<file path="src/rtl/uart_rx_pkg.sv">
// Shared types and helpers for the UART receive sequencer.
package uart_rx_pkg;

  localparam int DATA_BITS = 8;

  typedef enum logic [2:0] {
    IDLE,
    START,
    DATA,
    STOP,
    BREAK
  } rx_state_e;

  // Bit-timer counter width: clog2 of the bit period, never below 1.
  function automatic int cnt_width(input int clks);
    return (clks <= 2) ? 1 : $clog2(clks);
  endfunction

endpackage

</file>
<file path="src/rtl/uart_rx_sequencer_if.sv">
// Serial line, consumer handshake and status bundle of the receive sequencer.
// master: the sequencer itself; slave: the pad/consumer side.
interface uart_rx_sequencer_if;

  logic rx;
  logic data_read;
  logic err_clear;
  logic rx_out;
  logic shift_strobe;
  logic packet_done;
  logic rx_busy;
  logic data_ready;
  logic framing_error;
  logic overrun_error;

  modport master (
    input  rx, data_read, err_clear,
    output rx_out, shift_strobe, packet_done, rx_busy,
           data_ready, framing_error, overrun_error
  );

  modport slave (
    output rx, data_read, err_clear,
    input  rx_out, shift_strobe, packet_done, rx_busy,
           data_ready, framing_error, overrun_error
  );

endinterface

</file>
<file path="src/rtl/uart_rx_sequencer_bit_timer.sv">
// Bit-period down-counter. Sample event whenever the count is zero; the
// event reloads a full bit period, and an explicit load overrides both.
// The event output is named evt because "event" is a reserved word.
import uart_rx_pkg::*;

module uart_bit_timer #(
  parameter int CLKS_PER_BIT = 16,
  parameter int W            = cnt_width(CLKS_PER_BIT)
) (
  input  logic         clk,
  input  logic         n_Rst,
  input  logic         load,
  input  logic [W-1:0] load_val,
  output logic [W-1:0] cnt,
  output logic         evt
);

  localparam logic [W-1:0] RELOAD = W'(CLKS_PER_BIT - 1);

  assign evt = (cnt == '0);

  // Load wins; otherwise reload on the event, else count down.
  always_ff @(posedge clk or negedge n_Rst) begin
    if (!n_Rst)    cnt <= '0;
    else if (load) cnt <= load_val;
    else if (evt)  cnt <= RELOAD;
    else           cnt <= cnt - 1'b1;
  end

endmodule

</file>
<file path="src/rtl/uart_rx_sequencer.sv">
// UART receive sequencer: start-bit detection, mid-bit sampling, shift and
// latch strobes for the external 8-bit buffer, data-ready and sticky
// framing/overrun status.
// Optional macro UART_RX_SYNC_EN: put rx through a 2-flop synchronizer
// (reset to 1) before it is used; adds 2 cycles of latency.
import uart_rx_pkg::*;

module uart_rx_sequencer #(
  parameter int CLKS_PER_BIT = 16
) (
  input  logic                 clk,
  input  logic                 n_Rst,
  uart_rx_sequencer_if.master  bus
);

  localparam int              CW   = cnt_width(CLKS_PER_BIT);
  localparam logic [CW-1:0]   HALF = CW'(CLKS_PER_BIT / 2 - 1);
  localparam logic [2:0]      LAST = 3'(DATA_BITS - 1);

  logic          rx_s;
  rx_state_e     state, state_nxt;
  logic [2:0]    bit_idx, idx_nxt;
  logic          load, evt;
  logic [CW-1:0] bit_cnt;
  logic          strobe, done, fe_set;
  logic          dr_q, ovr_q, fe_q;

`ifdef UART_RX_SYNC_EN
  logic [1:0] sync_q;

  // Two-flop synchronizer; idle-high reset so no false start bit.
  always_ff @(posedge clk or negedge n_Rst) begin
    if (!n_Rst) sync_q <= 2'b11;
    else        sync_q <= {sync_q[0], bus.rx};
  end

  assign rx_s = sync_q[1];
`else
  assign rx_s = bus.rx;
`endif

  assign bus.rx_out = rx_s;

  uart_bit_timer #(.CLKS_PER_BIT(CLKS_PER_BIT), .W(CW)) u_timer (
    .clk      (clk),
    .n_Rst    (n_Rst),
    .load     (load),
    .load_val (HALF),
    .cnt      (bit_cnt),
    .evt      (evt)
  );

  // Timer event and zero count must agree at all times.
  always @(posedge clk) begin
    if (n_Rst) assert (evt == (bit_cnt == '0));
  end

  // FSM state and bit index registers.
  always_ff @(posedge clk or negedge n_Rst) begin
    if (!n_Rst) begin
      state   <= IDLE;
      bit_idx <= '0;
    end else begin
      state   <= state_nxt;
      bit_idx <= idx_nxt;
    end
  end

  // Next state plus the combinational strobes, so the buffer captures the
  // very rx_out value the sequencer samples on the same edge.
  always_comb begin
    state_nxt = state;
    idx_nxt   = bit_idx;
    load      = 1'b0;
    strobe    = 1'b0;
    done      = 1'b0;
    fe_set    = 1'b0;
    case (state)
      IDLE: begin
        if (!rx_s) begin
          load      = 1'b1;
          state_nxt = START;
        end
      end
      START: begin
        if (evt) begin
          if (!rx_s) begin
            state_nxt = DATA;
            idx_nxt   = '0;
          end else begin
            state_nxt = IDLE;
          end
        end
      end
      DATA: begin
        if (evt) begin
          strobe  = 1'b1;
          idx_nxt = bit_idx + 3'd1;
          if (bit_idx == LAST) state_nxt = STOP;
        end
      end
      STOP: begin
        if (evt) begin
          if (rx_s) begin
            done      = 1'b1;
            state_nxt = IDLE;
          end else begin
            fe_set    = 1'b1;
            state_nxt = BREAK;
          end
        end
      end
      BREAK: begin
        if (rx_s) state_nxt = IDLE;
      end
      default: state_nxt = IDLE;
    endcase
  end

  // Status: data_ready set by a completed byte (wins over a same-cycle read);
  // sticky errors hold until err_clear, and a same-cycle set wins.
  always_ff @(posedge clk or negedge n_Rst) begin
    if (!n_Rst) begin
      dr_q  <= 1'b0;
      ovr_q <= 1'b0;
      fe_q  <= 1'b0;
    end else begin
      if (done)               dr_q <= 1'b1;
      else if (bus.data_read) dr_q <= 1'b0;
      ovr_q <= (done & dr_q & ~bus.data_read) | (ovr_q & ~bus.err_clear);
      fe_q  <= fe_set | (fe_q & ~bus.err_clear);
    end
  end

  assign bus.shift_strobe  = strobe;
  assign bus.packet_done   = done;
  assign bus.rx_busy       = (state != IDLE);
  assign bus.data_ready    = dr_q;
  assign bus.framing_error = fe_q;
  assign bus.overrun_error = ovr_q;

endmodule

</file>
<file path="src/flat_wrapper.sv">
// flat-port wrapper written by rule: the top's interface ports become plain ports
module uart_rx_sequencer_flat 
#(
  parameter int CLKS_PER_BIT = 16
)
  (clk, n_Rst, bus_rx, bus_data_read, bus_err_clear, bus_rx_out, bus_shift_strobe, bus_packet_done, bus_rx_busy, bus_data_ready, bus_framing_error, bus_overrun_error);
  uart_rx_sequencer_if bus_i ();
  input  logic clk;
  input  logic n_Rst;
  input wire logic [$bits(bus_i.rx)-1:0] bus_rx;
  input wire logic [$bits(bus_i.data_read)-1:0] bus_data_read;
  input wire logic [$bits(bus_i.err_clear)-1:0] bus_err_clear;
  output wire logic [$bits(bus_i.rx_out)-1:0] bus_rx_out;
  output wire logic [$bits(bus_i.shift_strobe)-1:0] bus_shift_strobe;
  output wire logic [$bits(bus_i.packet_done)-1:0] bus_packet_done;
  output wire logic [$bits(bus_i.rx_busy)-1:0] bus_rx_busy;
  output wire logic [$bits(bus_i.data_ready)-1:0] bus_data_ready;
  output wire logic [$bits(bus_i.framing_error)-1:0] bus_framing_error;
  output wire logic [$bits(bus_i.overrun_error)-1:0] bus_overrun_error;
  assign bus_i.rx = bus_rx;
  assign bus_i.data_read = bus_data_read;
  assign bus_i.err_clear = bus_err_clear;
  assign bus_rx_out = bus_i.rx_out;
  assign bus_shift_strobe = bus_i.shift_strobe;
  assign bus_packet_done = bus_i.packet_done;
  assign bus_rx_busy = bus_i.rx_busy;
  assign bus_data_ready = bus_i.data_ready;
  assign bus_framing_error = bus_i.framing_error;
  assign bus_overrun_error = bus_i.overrun_error;
  uart_rx_sequencer #(.CLKS_PER_BIT(CLKS_PER_BIT)) u_core (.clk(clk), .n_Rst(n_Rst), .bus(bus_i));
endmodule
</file>
<file path="config.mk">
export PLATFORM = asap7
export DESIGN_NAME = uart_rx_sequencer_flat
export DESIGN_NICKNAME = d
export VERILOG_FILES = /design/src/rtl/uart_rx_pkg.sv /design/src/rtl/uart_rx_sequencer_if.sv /design/src/rtl/uart_rx_sequencer_bit_timer.sv /design/src/rtl/uart_rx_sequencer.sv /design/src/flat_wrapper.sv
export SDC_FILE = /design/constraint.sdc
export NUM_CORES = 1
export LEC_CHECK = 0
export ABC_AREA = 1
export BUFFER_PORTS_ARGS = -buffer_cell BUFx2_ASAP7_75t_R
export CORE_MARGIN = 1.2
export CORE_UTILIZATION = 54
export CORNER = WC
export CTS_BUF_LIST = BUFx8_ASAP7_75t_R
export DETAILED_ROUTE_END_ITERATION = 10
export GPL_ROUTABILITY_DRIVEN = 0
export PLACE_DENSITY = 0.86
export SKIP_CTS_REPAIR_TIMING = 1
export SYNTH_ARGS = -nofsm -noshare
export SYNTH_HDL_FRONTEND = slang
export SYNTH_HIERARCHICAL = 1
export SYNTH_MINIMUM_KEEP_SIZE = 0
export SYNTH_SLANG_ARGS = --single-unit
</file>
<file path="constraint.sdc">
# times in ps, capacitances in fF
create_clock -name clk -period 390 [get_ports clk]
set_input_delay 39 -clock clk [delete_from_list [all_inputs] [get_ports clk]]
set_output_delay 39 -clock clk [all_outputs]
set_load 5 [all_outputs]
</file>
# After elaboration in Yosys (flattened, before gate mapping)
# Index checks and enable logic that the tools add are counted.
dict set report classes {
  eq_ne 12
  n_mux 26
  reduce_logical 7
  addsub 2
  bitwise 8
}
# op n
set ops {}
lappend ops {{$mux W3} 10}
lappend ops {{$pmux W3 S5} 1}
lappend ops {{$mux W1} 11}
lappend ops {{$mux W4} 2}
lappend ops {{$ne A2 B1 Y1 const B} 4}
lappend ops {{$eq A3 B2 Y1 const B} 2}
lappend ops {{$eq A3 B3 Y1 const B} 2}
lappend ops {{$ne A2 B2 Y1 const B} 3}
lappend ops {{$pmux W3 S2} 1}
lappend ops {{$reduce_and A6 Y1} 1}
lappend ops {{$and A1 B1 Y1} 4}
lappend ops {{$logic_not A4 Y1} 1}
lappend ops {{$reduce_and A4 Y1} 1}
lappend ops {{$reduce_bool A2 Y1} 2}
lappend ops {{$sub A4 B1 Y4 const B} 1}
lappend ops {{$add A3 B1 Y3 const B} 1}
lappend ops {{$eq A3 B1 Y1 const B} 1}
lappend ops {{$logic_not A3 Y1} 1}
lappend ops {{$reduce_bool A3 Y1} 1}
lappend ops {{$mux W2} 1}
lappend ops {{$not A1 Y1} 2}
lappend ops {{$or A1 B1 Y1} 2}
dict set report totals {
  register_bits 13
  out_inout_bits 7
  inputBits 5
  elab_cells 61
}

# Logic depth before layout (Yosys ltp)
# Gate-level depths: netlist (run 1).
dict set report logic_depth {
  word_depth 6
  depth_mapped 8
  ltp_nobuf 8
}

# Hierarchy
# The synthesis (run 1) kept the hierarchy.
# module instances cells_each area_each_um2 seq_area_each_um2
set by_module_without_submodules {}
lappend by_module_without_submodules {uart_rx_sequencer 1 69 9.390 3.412}
lappend by_module_without_submodules {uart_bit_timer 1 27 3.718 1.516}

# Worst setup path after synthesis (run 1)
# Ideal clock, no wire load.
dict set report synth_path {
  path_kind {flip-flop to flip-flop}
  start {register u_core.u_timer.cnt[0]}
  end {register u_core.state[1]}
  arrival_ps 347.6
  slack_ps 1.6
  required_ps 349.2
  n_path_buf 0
  synth_period_minus_slack_ps 388.4
  path_stages_with_launch 9
  setup_ps 40.8
  cell_sequence {DFFASRHQNx1 > NAND2x2 > NOR2x1 > AND2x2 > OAI21x1 > INVx1 > NOR2x1 > NOR2x1 > OAI21x1}
}
dict set report synth_via {
  elab_chain_len 3
  elab_cells_between_ends 5
  classes_between {eq/ne: 3; reduce/logical: 2}
}
# element line
set synth_rtl {}
lappend synth_rtl {{start: declaration} uart_rx_sequencer_bit_timer.sv:14} ;# output logic [W-1:0] cnt,
lappend synth_rtl {{start signal: assignment} uart_rx_sequencer_bit_timer.sv:25} ;# else if (load) cnt <= load_val;
lappend synth_rtl {{start signal: assignment} uart_rx_sequencer_bit_timer.sv:27} ;# else cnt <= cnt - 1'b1;
lappend synth_rtl {{$logic_not A4 Y1 (*)} uart_rx_sequencer_bit_timer.sv:20} ;# assign evt = (cnt == '0);
lappend synth_rtl {{named net u_core.evt} uart_rx_sequencer.sv:23} ;# logic load, evt;
lappend synth_rtl {{$ne A2 B1 Y1 (no line)} -}
lappend synth_rtl {{$reduce_and A6 Y1 (no line) (*)} -}
lappend synth_rtl {{end signal: assignment} uart_rx_sequencer.sv:64} ;# state <= state_nxt;
lappend synth_rtl {{end: declaration} uart_rx_sequencer.sv:21} ;# rx_state_e state, state_nxt;
# The timed path passes the listed nets; every way through them passes the cells marked *.
# A chain may end at the register's enable or synchronous reset.

# Final worst setup path (run 1)
dict set report layout_path {
  start {register u_core.state[2]}
  end {output port bus_packet_done}
}
dict set report layout_via {
  elab_chain_len 2
}
# element line
set layout_rtl {}
lappend layout_rtl {{$eq A3 B2 Y1} uart_rx_sequencer.sv:78} ;# case (state)
lappend layout_rtl {{$mux W1} uart_rx_sequencer.sv:78}
lappend layout_rtl {{end: declaration} flat_wrapper.sv:15} ;# output wire logic [$bits(bus_i.packet_done)-1:0] bus_packet_done;
# No other way between the ends.

==> run metrics, run 1 <==
syn_area_per_cell 0.137 µm²; total power 0.207 mW; design area 17.6 µm²; Chip Height 7.33 µm; Total Routing Usage GR 4.91%; WL per Instance 1.23 µm; CTS clk-pin slew, worst paths 18 ps; crit share post-route 100%; Synth Cell Area 13.1 µm²; Inserted Diodes 0; Critical Path AT 351 ps; Primary FF master, synth DFFASRHQNx1; Core Rows 17; Seq/Total Area, Yosys 37.6%; length in cells of the worst reg-to-reg path 8; WP data required 351 ps; drt total wl 218 µm; placed cell areas 15.5 µm²; CTS sink cnt 13; final clock skew 1.81 ps; startpoint types flop; CTS H-tree depth 1; register area 4.93 µm²; Congestion Overflow GR 0; Die Wd 7.33 µm; synth top area cells DFFASRHQNx1 (38%), NAND2x1 (8.0%), OAI21x1 (8.0%); Final setup viols 0; leak pwr 198 nW; Min Hold Slack 6.88 ps; die area 53.7 µm²; yosys warns 34; largest net degree at the start of global routing 14; via count 894; First DRT Iteration DRCs 6; Pre-antenna DRT Iters 2; hold crit path type in2async; placed cells 158; unrepaired setup endpoints after global routing yes; Initial Utilization 58.8%; I/O pin count 12; Peak supply drop 5580 µV; TritonCTS clock tree done; most frequent cell after synthesis DFFASRHQNx1; Mapped Cells 96; R2R setup slack 3 ps; Root Buffer BUFx8; Slew @ Worst Pin 98.9 ps; post-synth top area cell DFFASRHQNx1; Final Hold Viols 0; final cell count without fillers 177; time the worst path needs with I/O delays and setup 390 ps; r2r startpoint u_core/state[2]; Critical Path Fanout Max 5; synth cell count leaders DFFASRHQNx1 (13), NAND2x1 (12), INVx1 (11); Post-synth ARST share 100%; global-route wire length before repair 326 µm; IO Port Bufs 11; post-synth top area share 37.6%; max-cap violation count 0; PD cells 11800 nW/µm²; DRT antenna net count 0; post-DP HPWL 157 µm; critical setup path kind reg2out; CTS Buf Count 3; # fillers 109; DRC Markers 0; vias per cell 5.05; reg2reg end u_core/bit_idx[2]; share of layout cells above drive strength 1 44.1%; Yosys reg bits 13; CTS Buffer Depth 2; status finished clean; vias in the first global route 834; Slew HR 69.1%; area of the multi-input gates 6.79 µm²; nets@finish 149; Max Freq 2570 MHz; worst-skew pair later-pin latency 60 ps; core footprint 22.3 µm²; Area growth syn-to-layout 34.3%; Synth cell types 26; Max Slew Vio Count 0; Worst setup EP type output port
==> stage by stage <==
stage,setup WS [ps],utilization [%],setup TNS [ps]
floorplan,1.61,-,0
global placement,30.2,69.3,0
detailed placement,19.9,69.3,0
CTS,-36.4,71.9,-46.2
global route,-11.3,78.9,-35.5
finish,0.176,78.9,0
==> registers in the layout, summed over array words and instances, names as in the netlist <==
register                  count
u_core/state                  3
u_core/bus.framing_error      1
u_core/bit_idx                3
u_core/bus.overrun_error      1
u_core/bus.data_ready         1
u_core/u_timer/cnt            4
==> critical path: stages (launching register included) <==
cell and delay, ps:
DFFASRHQNx1 121, BUFx3 48, AND4x1 56, NAND2x2 22, INVx2 15, BUFx6f 27
==> final cells by class <==
type	instances	share of cell area [%]
multi-input cells	59	38.6
flip-flops and latches	13	28.0
repair buffers	32	14.8
well taps	34	5.63
inverters	18	5.47
tie cells	17	4.23
clock buffers	3	2.98
clock inverters	1	0.249
==> worst max path at each step <==
| stage | startpoint | end | slack [ps] | cells after the start |
|---|---|---|---|---|
| after floorplan | u_core/u_timer/cnt[0] | u_core/state[1] | 2 | 8 |
| after global placement | u_core/u_timer/cnt[1] | u_core/state[1] | 30 | 8 |
| after detailed placement | u_core/u_timer/cnt[1] | u_core/state[1] | 20 | 8 |
| after CTS | u_core/state[2] | bus_packet_done | -36 | 5 |
| after global routing | u_core/state[2] | bus_packet_done | -11 | 5 |
| final | u_core/state[2] | bus_packet_done | 0.2 | 5 |
==> layout by cell type (no fill, tap or decap) <==
cell,n
NOR2x2,1
AND2x4,2
TIELOx1,1
INVx2,5
INVx4,1
NAND2x2,9
BUFx3,4
BUFx2,25
DFFASRHQNx1,13
NAND2x1,10
TIEHIx1,16
OAI22x1,2
OAI21x1,9
INVx1,11
AO21x2,1
AO21x1,1
BUFx6f,3
BUFx8,3
INVx3,2
NAND3x1,1
NOR2x1,8
AND4x1,2
XNOR2x2,2
AND3x4,1
AOI21x1,6
AND2x2,3
OR2x2,1
==> routing by layer <==
metal | vias up | track usage (%) | routed length, µm
M3 | 40 | 10.1 | 121
M2 | 473 | 9.78 | 75
M6 | 0 | 0 | 0
M5 | 0 | 2.15 | 7
M7 | - | 0 | 0
M1 | 367 | - | -
M4 | 14 | 1.93 | 14
==> power by group <==
| group | leakage, nW | switching, mW | internal (mW) |
|---|---|---|---|
| Combinational | 159 | 0.0656 | 0.0540 |
| Sequential | 28.1 | 0.0129 | 0.0436 |
| Clock | 10.3 | 0.0103 | 0.0208 |
==> logic make-up (layout without fill, tap and decap cells) <==
logic type / Yosys count / count (layout) / synth area share (%)
AND/OR/NAND/NOR: 38 / 38 / 31.0
buffers and inverters: 21 / 54 / 10.9
AO/OA/AOI/OAI: 19 / 19 / 17.0
flip-flops: 13 / 13 / 37.6
other: 3 / 17 / 1.00
XOR/XNOR: 2 / 2 / 2.45
Power figures use the tool's default switching activity.
==> run 2, diff against run 1 <==
--- a/config.mk
+++ b/config.mk
@@ -8,12 +8,13 @@
 export ABC_AREA = 1
 export BUFFER_PORTS_ARGS = -buffer_cell BUFx2_ASAP7_75t_R
 export CORE_MARGIN = 1.2
-export CORE_UTILIZATION = 54
+export CORE_UTILIZATION = 64
 export CORNER = WC
 export CTS_BUF_LIST = BUFx8_ASAP7_75t_R
 export DETAILED_ROUTE_END_ITERATION = 10
 export GPL_ROUTABILITY_DRIVEN = 0
-export PLACE_DENSITY = 0.86
+export PLACE_DENSITY = 0.88
+export RECOVER_POWER = 100
 export SKIP_CTS_REPAIR_TIMING = 1
 export SYNTH_ARGS = -nofsm -noshare
 export SYNTH_HDL_FRONTEND = slang
==> constraint.sdc (replaced) <==
# times in ps, capacitances in fF
create_clock -name clk -period 492 [get_ports clk]
set_input_delay 49.2 -clock clk [delete_from_list [all_inputs] [get_ports clk]]
set_output_delay 49.2 -clock clk [all_outputs]
set_load 5 [all_outputs]
==> run 2 against run 1 <==
Sequential power shrank 17%. Flip-flop and latch count unchanged. Die area down 11%. Via count fell by 11%. Hold slack worse by 3.9 ps. Cell count is 12% lower. Wire length is 17% lower. Cell area is 12% lower.
==> run metrics, run 2 (same netlist as run 1, synthesis figures left out) <==
status finished clean; DRC Markers 0 (unchanged); core footprint 19.4 µm² (-13%); PD cells 9240 nW/µm² (-22%); Largest stage delay, worst path 113 ps (-8 ps); Total Routing Usage GR 5.21% (+0.30 points); Critical Path Fanout Max 5 (unchanged); First DRT Iteration DRCs 12 (+6); max-cap violation count 0 (unchanged); commonest cells after routing, fill and taps aside TIEHIx1 (16), INVx1 (13), BUFx2 (13), NAND2x1 (13), DFFASRHQNx1 (13); nets@finish 130 (-13%); DRT antenna net count 0 (unchanged); # fillers 91 (-17%); most common cell after layout, fill and taps aside TIEHIx1; Final setup viols 0 (unchanged); Hold Startpoint bus_err_clear; drt total wl 180 µm (-17%); post-DP HPWL 154 µm (-2.0%); Max Freq 2200 MHz; Slew @ Worst Pin 123 ps (+24.3 ps); Max Slew Vio Count 0 (unchanged); crit share post-route 92.3%; CTS Buf Count 3 (unchanged); r2r startpoint u_core/u_timer/cnt[0]; R2R setup slack 92 ps (+89 ps); crit path buf inv count 2 (-1); post-layout util 80.3% (+1.5 points); global-route wire length before repair 323 µm (-0.92%); share of layout cells above drive strength 1 31.5% (-13 points); Critical Path AT 405 ps (+54 ps); Pre-antenna DRT Iters 2 (unchanged); Initial Utilization 67.7% (+8.9 points); Congestion Overflow GR 0 (unchanged); time the worst path needs with I/O delays and setup 454 ps; unrepaired setup endpoints after global routing no; worst-skew pair later-pin latency 60 ps (about the same); Chip Height 6.93 µm (-5.5%); Area growth syn-to-layout 18.7%; Die Wd 6.93 µm (-5.5%); worst-path cell chain NAND2x2 -> NOR2x1 -> AND2x2 -> NAND2x1 -> INVx1 -> BUFx2; leak pwr 154 nW (-22%); startpoint types flop; number of cells on the critical path 6 (+1); vias in the first global route 777 (-6.8%); critical setup path kind reg2out; Peak supply drop 2930 µV (-48%); I/O pin count 12 (unchanged); length in cells of the worst reg-to-reg path 8 (unchanged); Inserted Diodes 0 (unchanged); setup TNS 0 ps (unchanged); IO Port Bufs 11 (unchanged); CTS Buffer Depth 2 (unchanged); pre-CTS setup slack 88.1 ps (+68.3 ps); worst setup margin 38.0 ps (+37.8 ps); WP data required 443 ps (+92 ps); via count 800 (-11%); Slowest cell on crit path DFFASRHQNx1; hold crit path type in2reg; reg2reg end u_core/bit_idx[2]; Final Hold Viols 0 (unchanged); delay-heaviest family, CP simple AND/OR/NAND/NOR gates; TritonCTS clock tree done; CTS sink cnt 13 (unchanged); top flop regs u_core/u_timer/cnt (4), u_core/bit_idx (3), u_core/state (3); final clock skew 1.54 ps (-0.271 ps); Worst setup EP type output port; flip-flop count of the largest register after layout 4 (unchanged); Slew HR 61.5% (-7.6 points); most flop-heavy register u_core/u_timer/cnt; WL per Instance 1.15 µm (-6.3%); Core Rows 16 (-1); die area 48.0 µm² (-11%); WHS Path Cells 2; CTS clk-pin slew, worst paths 18 ps (about the same); Worst Hold End u_core/bus.overrun_error; vias per cell 5.13 (+1.5%); CTS H-tree depth 1 (unchanged); Root Buffer BUFx8; largest net degree at the start of global routing 14 (unchanged)
## run 2: through the flow
step	instances	hold slack [ps]	area, µm²	power [mW]
2_1_floorplan	110	21.0	13.7	0.115
3_3_place_gp	151	63.3	15.0	0.120
3_5_place_dp	151	64.0	15.0	0.121
4_1_cts	155	-5.21	15.6	0.146
5_1_grt	156	3.03	15.6	0.150
6_report	156	2.95	15.6	0.144
## run 2: how the worst max path moves through the flow
stage | startpoint | end | slack, ps
global placement | u_core/u_timer/cnt[0] | u_core/state[1] | 96
detailed placement | u_core/u_timer/cnt[0] | u_core/state[1] | 88
global route | u_core/u_timer/cnt[0] | bus_packet_done | 19
finish | u_core/u_timer/cnt[0] | bus_packet_done | 38
CTS | u_core/u_timer/cnt[0] | bus_packet_done | 31
floorplan | u_core/u_timer/cnt[0] | u_core/state[1] | 104
## run 2: where the power goes
part | switching (mW) | internal, mW | total, mW
Sequential | 0.0120 | 0.0346 | 0.0467
Combinational | 0.0433 | 0.0289 | 0.0723
Clock | 0.00832 | 0.0165 | 0.0248
Total | 0.0637 | 0.0799 | 0.144
## run 2: final cells by class
| cell class | count | area [µm²] | area share, % |
|---|---|---|---|
| Multi-Input combinational cell | 59 | 6.50 | 41.8 |
| Sequential cell | 13 | 4.93 | 31.7 |
| Timing Repair Buffer | 13 | 0.948 | 6.09 |
| Inverter | 18 | 0.933 | 6.00 |
| Tap cell | 32 | 0.933 | 6.00 |
| Tie cell | 17 | 0.744 | 4.78 |
| Clock buffer | 3 | 0.525 | 3.37 |
| Clock inverter | 1 | 0.0437 | 0.281 |
## run 2: routing by layer
layer | wire [µm] | vias up | GRT usage [%]
M4 | 12 | 11 | 1.63
M7 | 0 | - | 0
M5 | 10 | 0 | 2.81
M2 | 67 | 426 | 11.3
M1 | - | 329 | -
M6 | 0 | 0 | 0
M3 | 90 | 34 | 9.85
==> run 3, diff against run 2 <==
--- a/config.mk
+++ b/config.mk
@@ -8,16 +8,14 @@
 export ABC_AREA = 1
 export BUFFER_PORTS_ARGS = -buffer_cell BUFx2_ASAP7_75t_R
 export CORE_MARGIN = 1.2
-export CORE_UTILIZATION = 64
+export CORE_UTILIZATION = 63
 export CORNER = WC
 export CTS_BUF_LIST = BUFx8_ASAP7_75t_R
 export DETAILED_ROUTE_END_ITERATION = 10
 export GPL_ROUTABILITY_DRIVEN = 0
-export PLACE_DENSITY = 0.88
+export PLACE_DENSITY = 0.87
 export RECOVER_POWER = 100
 export SKIP_CTS_REPAIR_TIMING = 1
 export SYNTH_ARGS = -nofsm -noshare
 export SYNTH_HDL_FRONTEND = slang
-export SYNTH_HIERARCHICAL = 1
-export SYNTH_MINIMUM_KEEP_SIZE = 0
 export SYNTH_SLANG_ARGS = --single-unit
==> run 3 against run 2 <==
Sequential share of layout area up 2.7 points. Register-to-register slack better by 48 ps. Flip-flop and latch count unchanged. Area after synthesis decreased by 11%. Fmax rose by 4.0%. Clock skew rose by 0.068 ps. Global-route usage increased by 0.49 points. First-iteration DRC count is 92% higher. Cell area shrank 7.8%. Core utilization up 2.7 points. Via count decreased by 6.3%. Wire length increased by 1.7%.
==> run metrics, run 3 <==
Hold Startpoint bus_err_clear; Clock power frac 17.6% (+0.4 points); post-synth top area cell DFFASRHQNx1; Synth cell types 22 (-15%); net load switching power 0.0625 mW (-1.9%); vias in the first global route 778 (+0.13%); post-synthesis xor/xnor area fraction 2.74% (+0.29 points); nets@finish 116 (-11%); Initial Utilization 67.8% (+0.15 points); most frequent cell after synthesis INVx1; WP data required 443 ps (about the same); worst setup margin 55.5 ps (+17.6 ps); Final Hold Viols 0 (unchanged); First DRT Iteration DRCs 23 (+11); top flop regs u_core.u_timer.cnt (4), u_core.bit_idx (3), u_core.state (3); Slew @ Worst Pin 99.8 ps (-23.4 ps); combinational family with the most area after synthesis simple AND/OR/NAND/NOR gates; Yosys reg bits 13 (unchanged); I/O pin count 12 (unchanged); GR Layer Usage M4 1.55% (-0.076 points); Sequential Power Share 33.4% (+0.9 points); P_int 0.0769 mW (-3.7%); Peak supply drop 2520 µV (-14%); Min Hold Slack 3.46 ps (+0.512 ps); post-synthesis compound-gate area fraction 16.9% (-0.10 points); synth cell count leaders INVx1 (14), DFFASRHQNx1 (13), OAI21x1 (11); pre-CTS setup slack 130 ps (+42.1 ps); WL per Instance 1.31 µm (+13%); most flop-heavy register u_core.u_timer.cnt; Worst Setup SP u_core.u_timer.cnt[0]; placed cell areas 13.9 µm² (-7.9%); CTS H-tree depth 1 (unchanged); unrepaired setup endpoints after global routing no; yosys warns 1 (-97%); crit share post-route 88.7% (-3.6 points); Post-synth ARST share 100% (unchanged); most used routing layer M3; Mapped Cells 83 (-14%); Worst setup EP type output port; CTS Buffer Depth 2 (unchanged); post-synth top area share 42.0% (+4.4 points); largest net degree at the start of global routing 14 (unchanged); worst-skew pair later-pin latency 61 ps (about the same); startpoint types flop; Slew HR 68.8% (+7.3 points); drt total wl 183 µm (+1.7%); Total Routing Usage GR 5.70% (+0.49 points); IO Port Bufs 11 (unchanged); commonest cells after routing, fill and taps aside INVx1 (17), DFFASRHQNx1 (13), TIEHIx1 (13); critical setup path kind reg2out; global-route wire length before repair 313 µm (-3.1%); synth top area cells DFFASRHQNx1 (42%), OAI21x1 (11%), NAND2x1 (6.0%); design area 14.3 µm² (-7.8%); max-cap violation count 0 (unchanged); switching part of the total power 44.8% (+0.47 points); M3 global-route usage 12.3% (+2.4 points); PD cells 9730 nW/µm² (+5.3%); Final setup viols 0 (unchanged); Critical Path Fanout Max 4 (-1); vias per cell 5.36 (+4.5%); hold crit path type in2reg; leak pwr 135 nW (-12%); most common cell after layout, fill and taps aside INVx1; flip-flop count of the largest register after layout 4 (unchanged); r2r startpoint u_core.state[2]; share of layout cells above drive strength 1 25.5% (-6.0 points); Critical Path AT 387 ps (-18 ps); Core Rows 15 (-1); DRT antenna net count 0 (unchanged); Pre-antenna DRT Iters 2 (unchanged); setup TNS 0 ps (unchanged); CTS sink cnt 13 (unchanged); post-layout util 83.0% (+2.7 points); post-DP HPWL 148 µm (-3.8%); syn_area_per_cell 0.141 µm² (+3.4%); GR M2 Demand/Resource 11.3% (+0.062 points); combinational share of power 49.0% (-1.3 points); via count 750 (-6.3%); Die Wd 6.71 µm (-3.1%); Max Slew Vio Count 0 (unchanged); Congestion Overflow GR 0 (unchanged); core footprint 17.3 µm² (-11%); status finished clean; die area 45.1 µm² (-6.0%); Root Buffer BUFx8; Area growth syn-to-layout 22.4%; CTS clk-pin slew, worst paths 18 ps (about the same); Chip Height 6.71 µm (-3.1%); Synth Cell Area 11.7 µm² (-11%); Primary FF master, synth DFFASRHQNx1; CTS Buf Count 3 (unchanged); DRC Markers 0 (unchanged); Max Freq 2290 MHz (+4.0%); simple-gate share of the synthesized area 30.6% (-0.44 points); TritonCTS clock tree done; final clock skew 1.61 ps (+0.0681 ps); Seq/Total Area, Yosys 42.0% (+4.4 points); adder-cell share of the synthesized area 0% (unchanged); time the worst path needs with I/O delays and setup 436 ps (-17.6 ps); Inserted Diodes 0 (unchanged)
-- run 3: metal layers --
metal | wire (µm) | part of all wire [%]
M2 | 65 | 36
M5 | 8 | 4.4
M7 | 0 | 0
M6 | 0 | 0
M3 | 97 | 53
M4 | 12 | 6.6
-- run 3: logic make-up (layout without fill, tap and decap cells) --
logic type / Yosys count / after routing
AND/OR/NAND/NOR: 32 / 32
buffers and inverters: 18 / 33
AO/OA/AOI/OAI: 17 / 17
flip-flops: 13 / 13
XOR/XNOR: 2 / 2
other: 1 / 13
-- run 3: power groups by stage --
stage | logic (mW) | registers [mW] | clock network, mW
after floorplan | 0.0619 | 0.0457 | 0
after global placement | 0.0685 | 0.0462 | 0
after detailed placement | 0.0694 | 0.0467 | 0
after CTS | 0.0700 | 0.0467 | 0.0246
after global routing | 0.0719 | 0.0473 | 0.0255
final | 0.0684 | 0.0466 | 0.0246
-- run 3: cell type report --
class                           count  area, µm²
Clock inverter                      1     0.0437
Sequential cell                    13       4.93
Clock buffer                        3      0.525
Tie cell                           13      0.569
Multi-Input combinational cell     51       5.77
Fill cell                          82       2.93
Tap cell                           30      0.875
Inverter                           17      0.758
Timing Repair Buffer               12      0.875
-- run 3: worst max-delay path, cell delays in order, from the launching register on --
cell and delay [ps]:
DFFASRHQNx1 122, NAND3x2 47, NOR2x1 48, NAND3x1 46, INVx1 19, BUFx2 43
-- run 3: final timing paths --
path,to,depth (start not counted),slack (ps)
worst max-delay path,bus_packet_done,5,56
worst min-delay path,u_core.bus.framing_error,2,3
worst max register to register,u_core.bit_idx[1],5,140
worst min register to register,u_core.bus.framing_error,1,83
max in group asynchronous,u_core.state[1],2,451
min in group asynchronous,u_core.bus.overrun_error,2,17
-- run 3: metrics by stage --
stage	cells	power [mW]
6_report	140	0.140
5_1_grt	140	0.145
4_1_cts	139	0.141
3_5_place_dp	135	0.116
3_3_place_gp	135	0.115
2_1_floorplan	95	0.108
